--- config.mk ---
export PLATFORM = asap7
export DESIGN_NAME = mmio_periph
export DESIGN_NICKNAME = d
export VERILOG_FILES = /design/src/rtl/mmio_periph_pkg.sv /design/src/rtl/mmio_periph_key_debounce.sv /design/src/rtl/mmio_periph.sv
export SDC_FILE = /design/constraint.sdc
export NUM_CORES = 1
export LEC_CHECK = 0
export ABC_AREA = 1
export BUFFER_PORTS_ARGS = -buffer_cell BUFx4_ASAP7_75t_R
export CORE_MARGIN = 2.5
export CORE_UTILIZATION = 30
export CORNER = BC
export DETAILED_ROUTE_END_ITERATION = 7
export GPL_ROUTABILITY_DRIVEN = 0
export GPL_TIMING_DRIVEN = 0
export SLEW_MARGIN = 20
export SYNTH_ARGS = -nofsm -noshare
export SYNTH_HDL_FRONTEND = slang
export SYNTH_SLANG_ARGS = --single-unit
--- constraint.sdc ---
# times in ps, capacitances in fF
create_clock -name CLK -period 200 [get_ports CLK]
set_input_delay 10 -clock CLK [delete_from_list [all_inputs] [get_ports CLK]]
set_output_delay 10 -clock CLK [all_outputs]
set_load 5 [all_outputs]
--- src/rtl/mmio_periph_pkg.sv ---
// Shared constants for the memory-mapped I/O block: register offsets within
// the 32-byte window, TCTL bit positions and the unmapped-read pattern.
package mmio_periph_pkg;

    localparam int OFS_W = 5;

    localparam logic [OFS_W-1:0] OFS_TCNT   = 5'h00;
    localparam logic [OFS_W-1:0] OFS_TLIM   = 5'h02;
    localparam logic [OFS_W-1:0] OFS_TCTL   = 5'h04;
    localparam logic [OFS_W-1:0] OFS_KDATA  = 5'h10;
    localparam logic [OFS_W-1:0] OFS_SDATA  = 5'h12;
    localparam logic [OFS_W-1:0] OFS_KPRESS = 5'h14;
    localparam logic [OFS_W-1:0] OFS_HEX    = 5'h18;
    localparam logic [OFS_W-1:0] OFS_LEDR   = 5'h1A;
    localparam logic [OFS_W-1:0] OFS_LEDG   = 5'h1C;

    localparam int TCTL_RUN   = 0;
    localparam int TCTL_READY = 1;
    localparam int TCTL_OVR   = 2;

    localparam logic [15:0] UNMAPPED_RD = 16'hDEAD;

    // Registers are halfword-aligned; byte-address bit 0 never selects anything.
    function automatic logic [OFS_W-1:0] word_ofs(input logic [OFS_W-1:0] a);
        return {a[OFS_W-1:1], 1'b0};
    endfunction

endpackage

--- src/rtl/mmio_periph_key_debounce.sv ---
// key_debounce: one key bit through a 2-flop synchroniser, then accepted only
// after DEB_CYCLES consecutive cycles differing from the current debounced value.
module key_debounce
    import mmio_periph_pkg::*;
#(
    parameter int   DEB_CYCLES = 50000,
    parameter logic RST_VAL    = 1'b1
) (
    input  logic clk_i,
    input  logic rst_i,
    input  logic d_i,
    output logic q_o,
    output logic fall_o
);

    localparam int CW = (DEB_CYCLES > 1) ? $clog2(DEB_CYCLES) : 1;

    logic          s1_q, s2_q;
    logic          deb_q, deb_d;
    logic [CW-1:0] cnt_q, cnt_d;
    logic          differ, accept;

    always_comb begin
        differ = (s2_q != deb_q);
        accept = differ && (cnt_q == CW'(DEB_CYCLES - 1));
        cnt_d  = '0;
        if (differ && !accept)
            cnt_d = cnt_q + CW'(1);
        deb_d  = accept ? s2_q : deb_q;
    end

    always_ff @(posedge clk_i) begin
        if (rst_i) begin
            s1_q  <= RST_VAL;
            s2_q  <= RST_VAL;
            deb_q <= RST_VAL;
            cnt_q <= '0;
        end else begin
            s1_q  <= d_i;
            s2_q  <= s1_q;
            deb_q <= deb_d;
            cnt_q <= cnt_d;
        end
    end

    assign q_o = deb_q;
    // Keys are active-low, so a press is the debounced value falling 1->0;
    // flagged in the same cycle the new value is committed.
    assign fall_o = accept && deb_q;

endmodule

--- src/rtl/mmio_periph.sv ---
// mmio_periph: 32-byte I/O window with hex/LED outputs, synchronised switches,
// debounced keys with sticky press capture, and an interval timer built only when MMIO_TIMER_EN is defined.
module mmio_periph
    import mmio_periph_pkg::*;
#(
    parameter int               DBITS      = 16,
    parameter logic [DBITS-1:0] IO_BASE    = 16'hFFE0,
    parameter int               NKEYS      = 4,
    parameter int               NSW        = 10,
    parameter int               NHEX       = 4,
    parameter int               NLEDR      = 10,
    parameter int               NLEDG      = 8,
    parameter int               DEB_CYCLES = 50000,
    parameter int               TICK_DIV   = 50000
) (
    input  logic               CLK,
    input  logic               RST,
    input  logic [DBITS-1:0]   ADDR,
    input  logic               WE,
    input  logic [DBITS-1:0]   DIN,
    output logic [DBITS-1:0]   DOUT,
    output logic               IO_HIT,
    input  logic [NKEYS-1:0]   KEYS_IN,
    input  logic [NSW-1:0]     SW_IN,
    output logic [4*NHEX-1:0]  HEX_OUT,
    output logic [NLEDR-1:0]   LEDR_OUT,
    output logic [NLEDG-1:0]   LEDG_OUT
);

    logic [OFS_W-1:0]  ofs;
    logic              wr;
    logic [DBITS-1:0]  rdata;

    logic [4*NHEX-1:0] hex_q, hex_d;
    logic [NLEDR-1:0]  ledr_q, ledr_d;
    logic [NLEDG-1:0]  ledg_q, ledg_d;
    logic [NKEYS-1:0]  kpress_q, kpress_d;
    logic [NSW-1:0]    sw_s1_q, sw_s2_q;
    logic [NKEYS-1:0]  kdeb, kfall;

    logic unused_ok;
    assign unused_ok = ^{DIN, ADDR[0]};

    assign IO_HIT = (ADDR[DBITS-1:OFS_W] == IO_BASE[DBITS-1:OFS_W]);
    assign ofs    = word_ofs(ADDR[OFS_W-1:0]);
    assign wr     = WE && IO_HIT;

    for (genvar g = 0; g < NKEYS; g++) begin : g_key
        key_debounce #(
            .DEB_CYCLES (DEB_CYCLES),
            .RST_VAL    (1'b1)
        ) u_deb (
            .clk_i  (CLK),
            .rst_i  (RST),
            .d_i    (KEYS_IN[g]),
            .q_o    (kdeb[g]),
            .fall_o (kfall[g])
        );
    end

    always_comb begin
        hex_d    = hex_q;
        ledr_d   = ledr_q;
        ledg_d   = ledg_q;
        kpress_d = kpress_q;
        if (wr) begin
            case (ofs)
                OFS_HEX:    hex_d    = DIN[4*NHEX-1:0];
                OFS_LEDR:   ledr_d   = DIN[NLEDR-1:0];
                OFS_LEDG:   ledg_d   = DIN[NLEDG-1:0];
                OFS_KPRESS: kpress_d = kpress_q & ~DIN[NKEYS-1:0];
                default: ;
            endcase
        end
        // A press landing in the same cycle as its W1C clear is kept.
        kpress_d = kpress_d | kfall;
    end

    always_ff @(posedge CLK) begin
        if (RST) begin
            hex_q    <= '0;
            ledr_q   <= '0;
            ledg_q   <= '0;
            kpress_q <= '0;
            sw_s1_q  <= '0;
            sw_s2_q  <= '0;
        end else begin
            hex_q    <= hex_d;
            ledr_q   <= ledr_d;
            ledg_q   <= ledg_d;
            kpress_q <= kpress_d;
            sw_s1_q  <= SW_IN;
            sw_s2_q  <= sw_s1_q;
        end
    end

`ifdef MMIO_TIMER_EN
    localparam int PW = (TICK_DIV > 1) ? $clog2(TICK_DIV) : 1;

    logic [DBITS-1:0] tcnt_q, tcnt_d, tlim_q, tlim_d;
    logic [PW-1:0]    psc_q, psc_d;
    logic             run_q, run_d, rdy_q, rdy_d, ovr_q, ovr_d;
    logic             tcnt_wr, tctl_wr, psc_wrap, tick, match, set_rdy;

    always_comb begin
        tcnt_wr  = wr && (ofs == OFS_TCNT);
        tctl_wr  = wr && (ofs == OFS_TCTL);
        psc_wrap = (psc_q == PW'(TICK_DIV - 1));
        // A TCNT load swallows any tick that would have landed on the same edge.
        tick     = run_q && psc_wrap && !tcnt_wr;
        match    = (tlim_q != '0) && (tcnt_q == tlim_q);
        set_rdy  = tick && match;

        psc_d = psc_q;
        if (tcnt_wr)
            psc_d = '0;
        else if (run_q)
            psc_d = psc_wrap ? '0 : psc_q + PW'(1);

        tcnt_d = tcnt_q;
        if (tcnt_wr)
            tcnt_d = DIN;
        else if (tick)
            tcnt_d = match ? '0 : tcnt_q + DBITS'(1);

        tlim_d = (wr && (ofs == OFS_TLIM)) ? DIN : tlim_q;
        run_d  = tctl_wr ? DIN[TCTL_RUN] : run_q;
        rdy_d  = set_rdy | (rdy_q & ~(tctl_wr & DIN[TCTL_READY]));
        ovr_d  = (set_rdy & rdy_q) | (ovr_q & ~(tctl_wr & DIN[TCTL_OVR]));
    end

    always_ff @(posedge CLK) begin
        if (RST) begin
            tcnt_q <= '0;
            tlim_q <= '0;
            psc_q  <= '0;
            run_q  <= 1'b0;
            rdy_q  <= 1'b0;
            ovr_q  <= 1'b0;
        end else begin
            tcnt_q <= tcnt_d;
            tlim_q <= tlim_d;
            psc_q  <= psc_d;
            run_q  <= run_d;
            rdy_q  <= rdy_d;
            ovr_q  <= ovr_d;
        end
    end
`endif

    always_comb begin
        rdata = DBITS'(UNMAPPED_RD);
        case (ofs)
`ifdef MMIO_TIMER_EN
            OFS_TCNT: rdata = tcnt_q;
            OFS_TLIM: rdata = tlim_q;
            OFS_TCTL: begin
                rdata = '0;
                rdata[TCTL_OVR:TCTL_RUN] = {ovr_q, rdy_q, run_q};
            end
`endif
            OFS_KDATA: begin
                rdata = '0;
                rdata[NKEYS-1:0] = kdeb;
            end
            OFS_SDATA: begin
                rdata = '0;
                rdata[NSW-1:0] = sw_s2_q;
            end
            OFS_KPRESS: begin
                rdata = '0;
                rdata[NKEYS-1:0] = kpress_q;
            end
            OFS_HEX: begin
                rdata = '0;
                rdata[4*NHEX-1:0] = hex_q;
            end
            OFS_LEDR: begin
                rdata = '0;
                rdata[NLEDR-1:0] = ledr_q;
            end
            OFS_LEDG: begin
                rdata = '0;
                rdata[NLEDG-1:0] = ledg_q;
            end
            default: ;
        endcase
    end

    assign DOUT     = IO_HIT ? rdata : '0;
    assign HEX_OUT  = hex_q;
    assign LEDR_OUT = ledr_q;
    assign LEDG_OUT = ledg_q;

endmodule
* Yosys cells after proc, flatten, opt, wreduce, memory -nomap -nowiden
Cells that the tools add are included.
** Operators by class
- Add/subtract/negate cells :: 4
- Multipliers :: 0
- Divide/modulo/power cells :: 0
- Order comparisons :: 0
- Equality and inequality tests :: 15
- Shift-type cells :: 0
- Mux-type cells :: 4
- Bitwise gates (word level) :: 7
- Reductions and logical operators :: 24
** Operators by type and width (number)
- one-hot mux 16 bit (6 select lines) :: 1
- adder 16 x 1 -> 16 bit, second input constant :: 4
- == test 16 bit, second input constant :: 4
- == test 4 bit, second input constant :: 6
- 2-to-1 mux 16 bit :: 1
- logical AND 1 bit :: 13
- == test 11 bit, second input constant :: 1
- 2-to-1 mux 4 bit :: 2
- OR reduction 2 bit :: 4
- AND reduction 2 bit :: 3
- AND 4 bit :: 1
- logical NOT 1 bit :: 4
- inequality test 1 bit :: 4
- inverter 1 bit :: 4
- inverter 4 bit :: 1
- OR 4 bit :: 1
** Storage, ports and cells
- Register bits after elaboration :: 134
- Latch bits :: 0
- Memory bits (writable) :: 0
- Memory bits (read-only) :: 0
- Input bits :: 49
- Output and inout port bits :: 51
- Logic and storage cells :: 76
- Memories :: 0

* Depth between registers and ports, before layout
Gate-level depths: netlist of the first run.
- Word-level depth :: 6
- Depth in mapped cells :: 9
- Gate-level depth less buffers :: 8

* Hierarchy
A second synthesis of the first run with hierarchy kept.
** Unflattened totals
- Cells, all modules :: 892
- Area total of the unflattened synthesis :: 112.980 µm²
** Modules (own cells, without submodules)
- key_debounce :: times used 4, cells an instance 134, area each 16.723 µm², sequential area each 5.540 µm²
- mmio_periph :: times used 1, cells an instance 356, area each 46.087 µm², sequential area each 16.913 µm²

* Least setup slack after synthesis of the first run
OpenSTA, ideal clock, no wires.
- Path type :: reg2reg
- From :: reg g_key[0].u_deb.cnt_q[0]
- To :: reg g_key[0].u_deb.cnt_q[15]
- Setup time :: 15.1 ps
- Arrival time :: 174.7 ps
- Data required time :: 184.9 ps
- Slack :: 10.2 ps
- Stages on the path, launching flop included :: 9
- Buffers on the path :: 1
- Clock period less this slack :: 189.8 ps
- Path through :: DFFHQNx1 NOR2x2 NAND2x1 NOR2x1 AND2x4 NAND2x2 NAND2x2 BUFx6f AOI21x1
** Between the ends
- Word-level cells in the longest chain between the ends :: 6
- Elaborated cells between the ends (all ways) :: 7
- Classes of those cells :: 1 x add/sub; 1 x eq/ne; 1 x bitwise; 4 x reduce/logical
** Ends and longest elaborated chain
- start, declared :: RTL line mmio_periph_key_debounce.sv:20 : logic [CW-1:0] cnt_q, cnt_d;
- start signal, assigned :: RTL line mmio_periph_key_debounce.sv:42 : cnt_q <= cnt_d;
- branches (longest 6 deep; another with adder 16 x 1 -> 16 bit)
Parallel ways; which one is timed is not known.
A chain may end at the register's enable or synchronous reset.

* Worst setup path after layout of the first run
- From :: in ADDR[2]
- To :: out DOUT[5]
** Between the ends
- Word-level cells in the longest chain between the ends :: 3
- Elaborated cells between the ends (all ways) :: 8
- Classes of those cells :: 6 x eq/ne; 2 x mux
** Ends and longest elaborated chain
- start, declared :: RTL line mmio_periph.sv:18 : input logic [DBITS-1:0] ADDR,
- == test 4 bit :: RTL line mmio_periph.sv:153 : case (ofs)
- one-hot mux 16 bit (6 select lines) (*) :: RTL line mmio_periph.sv:153
- 2-to-1 mux 16 bit (*) :: RTL line mmio_periph.sv:190 : assign DOUT = IO_HIT ? rdata : '0;
- end, declared :: RTL line mmio_periph.sv:21 : output logic [DBITS-1:0] DOUT,
Mark *: on every way between the ends. The rest lies on a longest branch, timed or not.

==> flow_results.xml, run 1 <==
<?xml version="1.0" encoding="UTF-8"?>
<metrics>
  <group name="run_status">
    <metric name="result_of_the_run" unit="">completed</metric>
  </group>
  <group name="floorplan">
    <metric name="die_x_extent" unit="microns">23.8</metric>
    <metric name="core-area" unit="sq um">344</metric>
    <metric name="die-area" unit="sq um">567</metric>
    <metric name="floorplan.rows" unit="">68</metric>
    <metric name="start_util" unit="%">30.9</metric>
    <metric name="die_h" unit="microns">23.8</metric>
    <metric name="boundaryPins" unit="">100</metric>
  </group>
  <group name="yosys">
    <metric name="synthesis.nets" unit="">858</metric>
    <metric name="synth_seq_cells" unit="">134</metric>
    <metric name="dominantRegCellSynth" unit="">DFFHQNx1_ASAP7_75t_R</metric>
    <metric name="syn_inst" unit="">809</metric>
    <metric name="yosysSeqAreaShare" unit="%">36.8</metric>
    <metric name="number_of_unique_standard_cell_types_used_by_synthesis" unit="">35</metric>
    <metric name="post_synth.cell_area_avg" unit="sq um">0.131</metric>
    <metric name="netlist_area" unit="sq um">106</metric>
    <metric name="synth.yosys.warnings" unit="">1</metric>
    <metric name="postSynth.asyncResetShare" unit="%">0</metric>
  </group>
  <group name="clock_network">
    <metric name="cts.clk_slew.worst_paths" unit="ps">13</metric>
    <metric name="clock-sinks" unit="">134</metric>
    <metric name="clk_latency" unit="ps">63</metric>
    <metric name="numCtsBuffers" unit="">17</metric>
    <metric name="cts.path.max_buffers" unit="">2</metric>
    <metric name="cts_tree" unit="">built</metric>
    <metric name="cts.htree.levels" unit="">4</metric>
    <metric name="root_buffer" unit="">BUFx4_ASAP7_75t_R</metric>
  </group>
  <group name="sta">
    <metric name="layout_setup_ws" unit="ps">5.47</metric>
    <metric name="measured_slew_at_the_worst_slew_check_pin" unit="ps">61.9</metric>
    <metric name="clock.fmax" unit="MHz">5140</metric>
    <metric name="final_count_of_hold_timing_violations" unit="">0</metric>
    <metric name="skew" unit="ps">4.39</metric>
    <metric name="post-route-min-period" unit="ps">195</metric>
    <metric name="worst_slew_margin_rel" unit="%">80.7</metric>
    <metric name="timing.final.max_slew_violations" unit="">0</metric>
    <metric name="share_of_the_cycle_needed_by_the_critical_path_after_routing" unit="%">97.3</metric>
    <metric name="timing.final.setup_violations" unit="">0</metric>
    <metric name="timing.hold.ws" unit="ps">3.35</metric>
    <metric name="unrepaired_setup_endpoints_after_global_routing" unit="">false</metric>
  </group>
  <group name="worst_setup_path">
    <metric name="cp.required" unit="ps">190</metric>
    <metric name="timing.critical_path.from_type" unit="">input pin</metric>
    <metric name="critical_path_peak_fanout" unit="">10</metric>
    <metric name="cp.arrival" unit="ps">185</metric>
    <metric name="worstSetupEndpointType" unit="">output port</metric>
    <metric name="worstSetupPathType" unit="">input pin to output port</metric>
    <metric name="timing.reg2reg.setup_slack" unit="ps">7</metric>
  </group>
  <group name="detailed_routing">
    <metric name="initialDrtViolationCount" unit="">70</metric>
    <metric name="wirelength" unit="microns">2300</metric>
    <metric name="via_per_inst" unit="">5.99</metric>
    <metric name="dr_wl_m3" unit="microns">1000</metric>
    <metric name="m2_wire_length" unit="microns">1030</metric>
    <metric name="route.antenna.remaining_nets" unit="">0</metric>
    <metric name="detail_route.first_pass.iterations" unit="">4</metric>
    <metric name="wire_per_inst" unit="microns">1.92</metric>
    <metric name="m4_wire_len" unit="microns">155</metric>
    <metric name="drc" unit="">0</metric>
    <metric name="num_vias" unit="">7152</metric>
  </group>
  <group name="pwr">
    <metric name="fin_total_pwr" unit="uW">2380</metric>
    <metric name="power.switching" unit="uW">551</metric>
    <metric name="power.combinational.fraction" unit="%">7.1</metric>
    <metric name="p_clk_share" unit="%">49.7</metric>
    <metric name="pd_cells" unit="nW/um^2">17500</metric>
    <metric name="peakVddDrop" unit="V">0.00732</metric>
    <metric name="sw_frac_of_total" unit="%">23.2</metric>
    <metric name="internal_power" unit="uW">1830</metric>
    <metric name="p_leak" unit="uW">0.0869</metric>
    <metric name="power_frac_seq" unit="%">43.1</metric>
  </group>
  <group name="placed_design">
    <metric name="port-buffer-count" unit="">97</metric>
    <metric name="detailedPlacementHpwl" unit="microns">1790</metric>
    <metric name="pre_cts_ws" unit="ps">-4.20</metric>
    <metric name="placed_cell_area" unit="sq um">120</metric>
  </group>
  <group name="global_route">
    <metric name="grt_pass1_vias" unit="">6889</metric>
    <metric name="first_pass_grt_wire_length" unit="microns">3570</metric>
    <metric name="grt_max_degree" unit="">17</metric>
    <metric name="overflow" unit="">0</metric>
    <metric name="track_usage" unit="%">4.99</metric>
  </group>
  <group name="finish">
    <metric name="fin_util" unit="%">39.4</metric>
    <metric name="layout_commonest_cell" unit="">BUFx2_ASAP7_75t_R</metric>
    <metric name="finalInstanceArea" unit="sq um">136</metric>
    <metric name="final_nets" unit="">1093</metric>
    <metric name="syn2layout_area_growth" unit="%">27.5</metric>
    <metric name="antenna-diode-count" unit="">0</metric>
    <metric name="final_layout_size_suffix_gt1_share" unit="%">38.5</metric>
    <metric name="final_cell_mix" unit="">BUFx2_ASAP7_75t_R, DFFHQNx1_ASAP7_75t_R, INVx1_ASAP7_75t_R</metric>
  </group>
  <group name="worst_hold_path">
    <metric name="hold_class" unit="">input pin to register</metric>
  </group>
  <group name="flow_run">
    <metric name="drv.max_cap_violation_count" unit="">0</metric>
  </group>
</metrics>
-- Yosys cell counts (12+ instances only) --
master	count	area, sq um
AND2x2_ASAP7_75t_R	45	3.94
NOR2x1_ASAP7_75t_R	98	8.57
AOI21x1_ASAP7_75t_R	69	8.05
BUFx2_ASAP7_75t_R	20	1.46
DFFHQNx1_ASAP7_75t_R	134	39.1
AND3x1_ASAP7_75t_R	26	2.27
XOR2x2_ASAP7_75t_R	29	4.65
NAND3x1_ASAP7_75t_R	48	7.70
OAI21x1_ASAP7_75t_R	47	5.48
AO21x1_ASAP7_75t_R	12	1.05
INVx1_ASAP7_75t_R	101	4.42
NAND2x1_ASAP7_75t_R	85	7.44
-- layout make-up --
type	instances	area, sq um
fill	1646	209
multi-input combinational	540	60.2
sequential	134	39.1
timing repair buffer	216	18.7
clock buffer	23	4.86
inverter	103	4.58
tap	136	3.97
buffer	32	2.83
clock inverter	9	1.33
-- worst max-delay path: stages --
cell                 delay, ps
BUFx4_ASAP7_75t_R           20
INVx1_ASAP7_75t_R           14
AND3x1_ASAP7_75t_R          19
BUFx2_ASAP7_75t_R           27
BUFx2_ASAP7_75t_R           39
AOI22x1_ASAP7_75t_R         16
AOI21x1_ASAP7_75t_R         10
BUFx4_ASAP7_75t_R           24
-- path summary, 6_finish.rpt --
| path | startpoint | cells past startpoint | endpoint |
|---|---|---|---|
| worst max-delay path | ADDR[2] | 8 | DOUT[5] |
| worst min-delay path | KEYS_IN[1] | 5 | g_key[1].u_deb.s1_q |
| worst max register to register | g_key[2].u_deb.cnt_q[10] | 7 | g_key[2].u_deb.cnt_q[7] |
| worst min register to register | g_key[1].u_deb.s1_q | 1 | g_key[1].u_deb.s2_q |
-- per-layer routing --
metal | share of wire [%] | up-vias | GRT usage [%]
M7 | 0 | - | 0
M6 | 0 | 0 | 0
M5 | 4.5 | 0 | 1.92
M4 | 6.8 | 59 | 1.80
M3 | 44 | 217 | 9.07
M2 | 45 | 3820 | 11.6
M1 | - | 3056 | -
-- cell families (layout without fill, tap and decap cells) --
kind of cell / after synthesis / in the layout / share of synthesized area [%]
simple gates: 354 / 354 / 34.4
compound gates: 152 / 152 / 16.7
buf+inv: 135 / 383 / 6.90
flops: 134 / 134 / 36.8
xor+xnor: 34 / 34 / 5.13
-- through the flow --
| stage | std cells | setup TNS, ps |
|---|---|---|
| final | 1193 | 0 |
| after global routing | 1193 | 0 |
| after CTS | 1186 | 0 |
| after detailed placement | 1042 | -61.8 |
| after global placement | 1042 | -65.6 |
| after floorplan | 809 | 0 |
-- state kept, by name, indices dropped and copies added (netlist names) --
signal,cells
g_key.u_deb.q_o,4
kpress_q,4
g_key.u_deb.s2_q,4
LEDG_OUT,8
sw_s1_q,10
g_key.u_deb.s1_q,4
sw_s2_q,10
LEDR_OUT,10
HEX_OUT,16
g_key.u_deb.cnt_q,64
-- power groups by stage --
stage	sequential [uW]	combinational [uW]	clock, uW
after floorplan	1060	72.5	0
after global placement	1060	129	0
after detailed placement	1060	129	0
after CTS	1030	170	1200
after global routing	1020	178	1230
final	1030	170	1180
-- timing repair --
action,in CTS,in global routing
pin swaps,1,3
endpoints found under the hold margin,64,2
setup endpoints to repair,7,16
hold buffers,111,2
resized for setup,1,8
setup buffers,1,5
No activity file was read; power rests on OpenSTA's default activity.
==> run 2: changes to the inputs <==
--- a/config.mk
+++ b/config.mk
@@ -6,14 +6,14 @@
 export NUM_CORES = 1
 export LEC_CHECK = 0
 export ABC_AREA = 1
-export BUFFER_PORTS_ARGS = -buffer_cell BUFx4_ASAP7_75t_R
-export CORE_MARGIN = 2.5
+export BUFFER_PORTS_ARGS = -buffer_cell BUFx2_ASAP7_75t_R
+export CORE_MARGIN = 1
 export CORE_UTILIZATION = 30
 export CORNER = BC
 export DETAILED_ROUTE_END_ITERATION = 7
 export GPL_ROUTABILITY_DRIVEN = 0
 export GPL_TIMING_DRIVEN = 0
-export SLEW_MARGIN = 20
+export SLEW_MARGIN = 10
 export SYNTH_ARGS = -nofsm -noshare
 export SYNTH_HDL_FRONTEND = slang
 export SYNTH_SLANG_ARGS = --single-unit
==> run 2 against run 1 <==
  * Critical path depth increased by 1
  * Register-to-register slack hardly changed
  * Global-route usage up 1.2 points
  * Maximum frequency is 1.4% higher
  * Largest cell class unchanged
  * Cell area shrank 1.9%
  * Clock-buffer cell count unchanged
  * Largest power group unchanged
  * Highest routed layer unchanged
  * Routed wire length shrank 7.2%
  * Clock power decreased by 6%
  * Critical endpoint is now g_key[0].u_deb.cnt_q[7]
  * Non-clock buffer count increased by 14
==> flow_results.xml, run 2 (synthesized netlist as in run 1, its figures left out) <==
<?xml version="1.0" encoding="UTF-8"?>
<metrics>
  <group name="global_route">
    <metric name="grt_pass1_vias" unit="">6955</metric>
    <metric name="track_usage" unit="%">6.20</metric>
    <metric name="first_pass_grt_wire_length" unit="microns">3450</metric>
    <metric name="overflow" unit="">0</metric>
    <metric name="grt_max_degree" unit="">17</metric>
  </group>
  <group name="placed_design">
    <metric name="placed_cell_area" unit="sq um">117</metric>
    <metric name="port-buffer-count" unit="">97</metric>
    <metric name="pre_cts_ws" unit="ps">-4.81</metric>
    <metric name="detailedPlacementHpwl" unit="microns">1620</metric>
  </group>
  <group name="clock_network">
    <metric name="cts.htree.levels" unit="">4</metric>
    <metric name="numCtsBuffers" unit="">17</metric>
    <metric name="cts.path.max_buffers" unit="">2</metric>
    <metric name="cts_tree" unit="">built</metric>
    <metric name="root_buffer" unit="">BUFx4_ASAP7_75t_R</metric>
    <metric name="clock-sinks" unit="">134</metric>
    <metric name="clk_latency" unit="ps">62</metric>
    <metric name="cts.clk_slew.worst_paths" unit="ps">12</metric>
  </group>
  <group name="detailed_routing">
    <metric name="initialDrtViolationCount" unit="">75</metric>
    <metric name="detail_route.first_pass.iterations" unit="">4</metric>
    <metric name="drc" unit="">0</metric>
    <metric name="wirelength" unit="microns">2130</metric>
    <metric name="num_vias" unit="">7231</metric>
    <metric name="via_per_inst" unit="">5.99</metric>
    <metric name="wire_per_inst" unit="microns">1.76</metric>
    <metric name="route.antenna.remaining_nets" unit="">0</metric>
  </group>
  <group name="floorplan">
    <metric name="core-area" unit="sq um">350</metric>
    <metric name="die-area" unit="sq um">433</metric>
    <metric name="die_x_extent" unit="microns">20.8</metric>
    <metric name="boundaryPins" unit="">100</metric>
    <metric name="die_h" unit="microns">20.8</metric>
    <metric name="floorplan.rows" unit="">69</metric>
    <metric name="start_util" unit="%">30.3</metric>
  </group>
  <group name="finish">
    <metric name="layout_commonest_cell" unit="">BUFx2_ASAP7_75t_R</metric>
    <metric name="final_layout_size_suffix_gt1_share" unit="%">39.3</metric>
    <metric name="antenna-diode-count" unit="">0</metric>
    <metric name="final_cell_mix" unit="">BUFx2_ASAP7_75t_R, DFFHQNx1_ASAP7_75t_R, INVx1_ASAP7_75t_R</metric>
    <metric name="largest_reg_flops" unit="">64</metric>
    <metric name="top_register" unit="">g_key.u_deb.cnt_q</metric>
    <metric name="sequential_cell_area" unit="sq um">39.1</metric>
    <metric name="multi_input_comb_area" unit="sq um">60.3</metric>
    <metric name="finalInstanceArea" unit="sq um">133</metric>
    <metric name="syn2layout_area_growth" unit="%">25.1</metric>
    <metric name="n_fill_cell" unit="">1691</metric>
    <metric name="final_nets" unit="">1107</metric>
    <metric name="fin_util" unit="%">38.0</metric>
  </group>
  <group name="worst_hold_path">
    <metric name="hold_class" unit="">input pin to register</metric>
  </group>
  <group name="sta">
    <metric name="timing.final.setup_violations" unit="">0</metric>
    <metric name="final_count_of_hold_timing_violations" unit="">0</metric>
    <metric name="skew" unit="ps">4.33</metric>
    <metric name="timing.final.max_slew_violations" unit="">0</metric>
    <metric name="worst_slew_margin_rel" unit="%">79.7</metric>
    <metric name="unrepaired_setup_endpoints_after_global_routing" unit="">false</metric>
    <metric name="layout_setup_ws" unit="ps">8.10</metric>
    <metric name="measured_slew_at_the_worst_slew_check_pin" unit="ps">65.0</metric>
    <metric name="share_of_the_cycle_needed_by_the_critical_path_after_routing" unit="%">96.0</metric>
    <metric name="setup-tns-final" unit="ps">0</metric>
    <metric name="post-route-min-period" unit="ps">192</metric>
    <metric name="clock.fmax" unit="MHz">5210</metric>
  </group>
  <group name="worst_setup_path">
    <metric name="worstSetupPathType" unit="">register to register</metric>
    <metric name="critical_path_peak_fanout" unit="">10</metric>
    <metric name="timing.critical_path.from_type" unit="">register</metric>
    <metric name="cp.required" unit="ps">252</metric>
    <metric name="cp.arrival" unit="ps">244</metric>
    <metric name="worstSetupEndpointType" unit="">register</metric>
  </group>
  <group name="pwr">
    <metric name="p_leak" unit="uW">0.0837</metric>
    <metric name="pd_cells" unit="nW/um^2">17200</metric>
    <metric name="peakVddDrop" unit="V">0.00621</metric>
  </group>
  <group name="flow_run">
    <metric name="drv.max_cap_violation_count" unit="">0</metric>
  </group>
  <group name="run_status">
    <metric name="result_of_the_run" unit="">completed</metric>
  </group>
</metrics>
[run 2: final cells by class]
type	instances	share of cell area [%]
Buffer	32	2.12
Clock inverter	8	0.537
Clock buffer	23	3.48
Inverter	103	3.44
Timing Repair Buffer	230	12.7
Sequential cell	134	29.4
Tap cell	138	3.03
Multi-Input combinational cell	540	45.3
[run 2: what timing repair did]
item	CTS	global route
endpoints found under the setup margin	4	22
gates resized for setup	1	10
setup buffers	1	2
endpoints found under the hold margin	64	0
pin swaps	1	1
hold buffers	130	0
[run 2: worst max-delay path, stage by stage, from the launching register on]
cell,delay [ps]
DFFHQNx1_ASAP7_75t_R,47
INVx1_ASAP7_75t_R,16
NAND2x1_ASAP7_75t_R,12
NOR2x1_ASAP7_75t_R,10
NAND2x1_ASAP7_75t_R,12
NOR2x1_ASAP7_75t_R,17
NAND2x2_ASAP7_75t_R,17
NAND2x2_ASAP7_75t_R,17
BUFx6f_ASAP7_75t_R,21
NOR2x1_ASAP7_75t_R,9
[run 2: layer usage]
metal  track usage (%)  routed length, microns
M7                   0                       0
M6                   0                       0
M5                1.56                      45
M4                1.68                     163
M3                12.1                    1000
M2                14.8                     920
[run 2: through the flow]
step           std cells  total power (uW)  hold slack (ps)
4_1_cts             1206              2310             3.83
3_3_place_gp        1044              1170             24.3
2_1_floorplan        809              1130             12.2
5_1_grt             1208              2350             3.27
3_5_place_dp        1044              1170             24.1
6_report            1208              2290             5.94
[run 2: final timing paths]
check / startpoint / endpoint / slack [ps] / depth (start not counted)
worst max-delay path: g_key[0].u_deb.cnt_q[9] / g_key[0].u_deb.cnt_q[7] / 8 / 9
worst min-delay path: DIN[8] / LEDR_OUT[8] / 6 / 6
worst max register to register: g_key[0].u_deb.cnt_q[9] / g_key[0].u_deb.cnt_q[7] / 8 / 9
worst min register to register: g_key[1].u_deb.s1_q / g_key[1].u_deb.s2_q / 30 / 1
[run 2: power by group]
part | internal [uW] | leakage (uW) | total [uW] | switching, uW
Clock | 666 | 0.00492 | 1110 | 441
Combinational | 78.0 | 0.0571 | 159 | 81.3
Sequential | 1020 | 0.0217 | 1030 | 6.45
Total | 1760 | 0.0837 | 2290 | 529
==> run 3: changes to the inputs <==
--- a/config.mk
+++ b/config.mk
@@ -10,6 +10,7 @@
 export CORE_MARGIN = 1
 export CORE_UTILIZATION = 30
 export CORNER = BC
+export CTS_CLUSTER_SIZE = 14
 export DETAILED_ROUTE_END_ITERATION = 7
 export GPL_ROUTABILITY_DRIVEN = 0
 export GPL_TIMING_DRIVEN = 0
@@ -17,3 +18,4 @@
 export SYNTH_ARGS = -nofsm -noshare
 export SYNTH_HDL_FRONTEND = slang
 export SYNTH_SLANG_ARGS = --single-unit
+export TNS_END_PERCENT = 30
==> constraint.sdc (replaced) <==
# times in ps, capacitances in fF
create_clock -name CLK -period 180 [get_ports CLK]
set_input_delay 9 -clock CLK [delete_from_list [all_inputs] [get_ports CLK]]
set_output_delay 9 -clock CLK [all_outputs]
set_load 5 [all_outputs]
==> run 3 against run 2 <==
  * The flow now finishes with violations (setup timing)
  * Critical path depth fell by 3
  * Clock-buffer cell count rose by 6
  * Cell count rose by 2.0%
  * Global-route usage about the same
  * Register-to-register slack worse by 6 ps
  * Clock power increased by 22%
  * Die area stayed put
  * Hold slack lost 1.8 ps
  * Total power is 16% higher
  * Critical endpoint is now DOUT[3]
  * Critical path type is now register to output port
==> flow_results.xml, run 3 (synthesized netlist as in run 1, its figures left out) <==
<?xml version="1.0" encoding="UTF-8"?>
<metrics>
  <group name="detailed_routing">
    <metric name="num_vias" unit="">7407</metric>
    <metric name="dr_wl_m3" unit="microns">1030</metric>
    <metric name="wirelength" unit="microns">2160</metric>
    <metric name="m4_wire_len" unit="microns">149</metric>
    <metric name="wire_per_inst" unit="microns">1.75</metric>
    <metric name="initialDrtViolationCount" unit="">120</metric>
    <metric name="route.antenna.remaining_nets" unit="">0</metric>
    <metric name="m2_wire_length" unit="microns">934</metric>
    <metric name="via_per_inst" unit="">6.01</metric>
    <metric name="drc" unit="">0</metric>
    <metric name="detail_route.first_pass.iterations" unit="">4</metric>
  </group>
  <group name="finish">
    <metric name="antenna-diode-count" unit="">0</metric>
    <metric name="layout_commonest_cell" unit="">BUFx2_ASAP7_75t_R</metric>
    <metric name="final_layout_size_suffix_gt1_share" unit="%">43.1</metric>
    <metric name="syn2layout_area_growth" unit="%">28.8</metric>
    <metric name="final_cell_mix" unit="">BUFx2_ASAP7_75t_R, DFFHQNx1_ASAP7_75t_R, INVx1_ASAP7_75t_R, NOR2x1_ASAP7_75t_R, NAND2x1_ASAP7_75t_R</metric>
    <metric name="final_nets" unit="">1130</metric>
    <metric name="final_cell_count_no_fill" unit="">1232</metric>
    <metric name="top_register" unit="">g_key.u_deb.cnt_q</metric>
    <metric name="largest_reg_flops" unit="">64</metric>
    <metric name="finalInstanceArea" unit="sq um">137</metric>
  </group>
  <group name="clock_network">
    <metric name="cts_tree" unit="">built</metric>
    <metric name="cts.clk_slew.worst_paths" unit="ps">12</metric>
    <metric name="numCtsBuffers" unit="">17</metric>
    <metric name="cts.htree.levels" unit="">4</metric>
    <metric name="clock-sinks" unit="">134</metric>
    <metric name="clk_latency" unit="ps">62</metric>
    <metric name="root_buffer" unit="">BUFx4_ASAP7_75t_R</metric>
    <metric name="cts.path.max_buffers" unit="">2</metric>
  </group>
  <group name="run_status">
    <metric name="failed_checks" unit="">setup timing</metric>
    <metric name="result_of_the_run" unit="">finished, violations left</metric>
  </group>
  <group name="floorplan">
    <metric name="die_h" unit="microns">20.8</metric>
    <metric name="start_util" unit="%">30.3</metric>
    <metric name="core-area" unit="sq um">350</metric>
    <metric name="floorplan.rows" unit="">69</metric>
    <metric name="boundaryPins" unit="">100</metric>
    <metric name="die-area" unit="sq um">433</metric>
    <metric name="die_x_extent" unit="microns">20.8</metric>
  </group>
  <group name="placed_design">
    <metric name="dp.cells" unit="">1044</metric>
    <metric name="port-buffer-count" unit="">97</metric>
    <metric name="pre_cts_ws" unit="ps">-23.0</metric>
    <metric name="detailedPlacementHpwl" unit="microns">1590</metric>
    <metric name="placed_cell_area" unit="sq um">117</metric>
  </group>
  <group name="sta">
    <metric name="measured_slew_at_the_worst_slew_check_pin" unit="ps">64.9</metric>
    <metric name="clock.fmax" unit="MHz">5500</metric>
    <metric name="worst_slew_margin_rel" unit="%">79.7</metric>
    <metric name="unrepaired_setup_endpoints_after_global_routing" unit="">true</metric>
    <metric name="layout_setup_ws" unit="ps">-1.76</metric>
    <metric name="timing.final.setup_violations" unit="">3</metric>
    <metric name="post-route-min-period" unit="ps">182</metric>
    <metric name="timing.final.max_slew_violations" unit="">0</metric>
    <metric name="share_of_the_cycle_needed_by_the_critical_path_after_routing" unit="%">101</metric>
    <metric name="final_count_of_hold_timing_violations" unit="">0</metric>
    <metric name="skew" unit="ps">4.03</metric>
    <metric name="timing.hold.ws" unit="ps">4.16</metric>
  </group>
  <group name="worst_setup_path">
    <metric name="worstSetupPathType" unit="">register to output port</metric>
    <metric name="cp.arrival" unit="ps">173</metric>
    <metric name="worstSetupEndpointType" unit="">output port</metric>
    <metric name="cp.required" unit="ps">171</metric>
    <metric name="critical_path_peak_fanout" unit="">2</metric>
    <metric name="timing.critical_path.from_type" unit="">register</metric>
  </group>
  <group name="pwr">
    <metric name="p_leak" unit="uW">0.0892</metric>
    <metric name="peakVddDrop" unit="V">0.00728</metric>
    <metric name="pd_cells" unit="nW/um^2">19500</metric>
  </group>
  <group name="flow_run">
    <metric name="drv.max_cap_violation_count" unit="">0</metric>
  </group>
  <group name="global_route">
    <metric name="overflow" unit="">0</metric>
    <metric name="grt_max_degree" unit="">17</metric>
    <metric name="grt_pass1_vias" unit="">7006</metric>
    <metric name="track_usage" unit="%">6.19</metric>
    <metric name="first_pass_grt_wire_length" unit="microns">3440</metric>
  </group>
  <group name="worst_hold_path">
    <metric name="hold_class" unit="">input pin to register</metric>
  </group>
</metrics>
run 3: cell count changes in the layout (fill, tap and decap cells not counted), moves of 3 or more:
cell | previous run | this run
BUFx3_ASAP7_75t_R | 13 | 37
INVx1_ASAP7_75t_R | 100 | 89
INVx2_ASAP7_75t_R | 2 | 13
DFFHQNx1_ASAP7_75t_R | 133 | 126
DFFHQNx2_ASAP7_75t_R | 1 | 8
BUFx6f_ASAP7_75t_R | 1 | 7
NOR2x1_ASAP7_75t_R | 95 | 89
NOR2x2_ASAP7_75t_R | 13 | 19
BUFx2_ASAP7_75t_R | 245 | 240
BUFx12_ASAP7_75t_R | 2 | 5
INVx5_ASAP7_75t_R | 3 | 0
NAND2x1_ASAP7_75t_R | 83 | 80
NAND2x2_ASAP7_75t_R | 5 | 8
run 3: final timing paths:
path | start | endpoint | slack (ps) | cells past startpoint
setup / recovery | LEDG_OUT[3] | DOUT[3] | -2 | 6
hold / removal | DIN[9] | HEX_OUT[9] | 4 | 6
setup reg to reg | g_key[1].u_deb.cnt_q[0] | g_key[1].u_deb.cnt_q[10] | 2 | 8
hold reg to reg | g_key[2].u_deb.s1_q | g_key[2].u_deb.s2_q | 30 | 1
run 3: timing repair:
item,in CTS,in global routing
hold buffers,126,0
endpoints found under the hold margin,64,0
pin swaps,13,19
gates resized for setup,30,21
setup buffers,12,16
cloned,1,1
endpoints found under the setup margin,56,62
run 3: area by class of cell:
class,count,area [sq um]
fill,1671,213
clock inverter,3,0.219
buffer,32,2.96
timing repair buffer,253,19.2
tap,138,4.02
multi-input combinational,540,60.8
sequential,134,39.2
inverter,103,4.74
clock buffer,29,5.70
run 3: critical path, cell delays in order (launching register included):
cell and delay, ps:
DFFHQNx1_ASAP7_75t_R 37, INVx2_ASAP7_75t_R 9, NAND2x1_ASAP7_75t_R 7, NAND2x1_ASAP7_75t_R 13, NOR2x1_ASAP7_75t_R 11, AOI21x1_ASAP7_75t_R 11
BUFx3_ASAP7_75t_R 20
run 3: power by group:
part	leakage [uW]	internal (uW)	switching, uW
Sequential	0.0220	1130	7.36
Combinational	0.0616	88.9	91.0
Clock	0.00553	882	463
run 3: stage by stage:
step | utilization, % | setup TNS [ps] | power [uW]
3_5_place_dp | 33.5 | -734 | 1300
6_report | 39.1 | -3.96 | 2670
5_1_grt | 39.1 | -51.6 | 2730
2_1_floorplan | - | -145 | 1250
3_3_place_gp | 33.5 | -702 | 1300
4_1_cts | 38.5 | -45.7 | 2680
run 3: routing by layer:
metal | part of all wire [%] | vias to the layer above | GRT usage, %
M1 | - | 3130 | -
M2 | 43 | 3986 | 14.9
M3 | 48 | 242 | 12.1
M4 | 6.9 | 49 | 1.62
M5 | 1.9 | 0 | 1.54
M6 | 0 | 0 | 0
M7 | 0 | - | 0
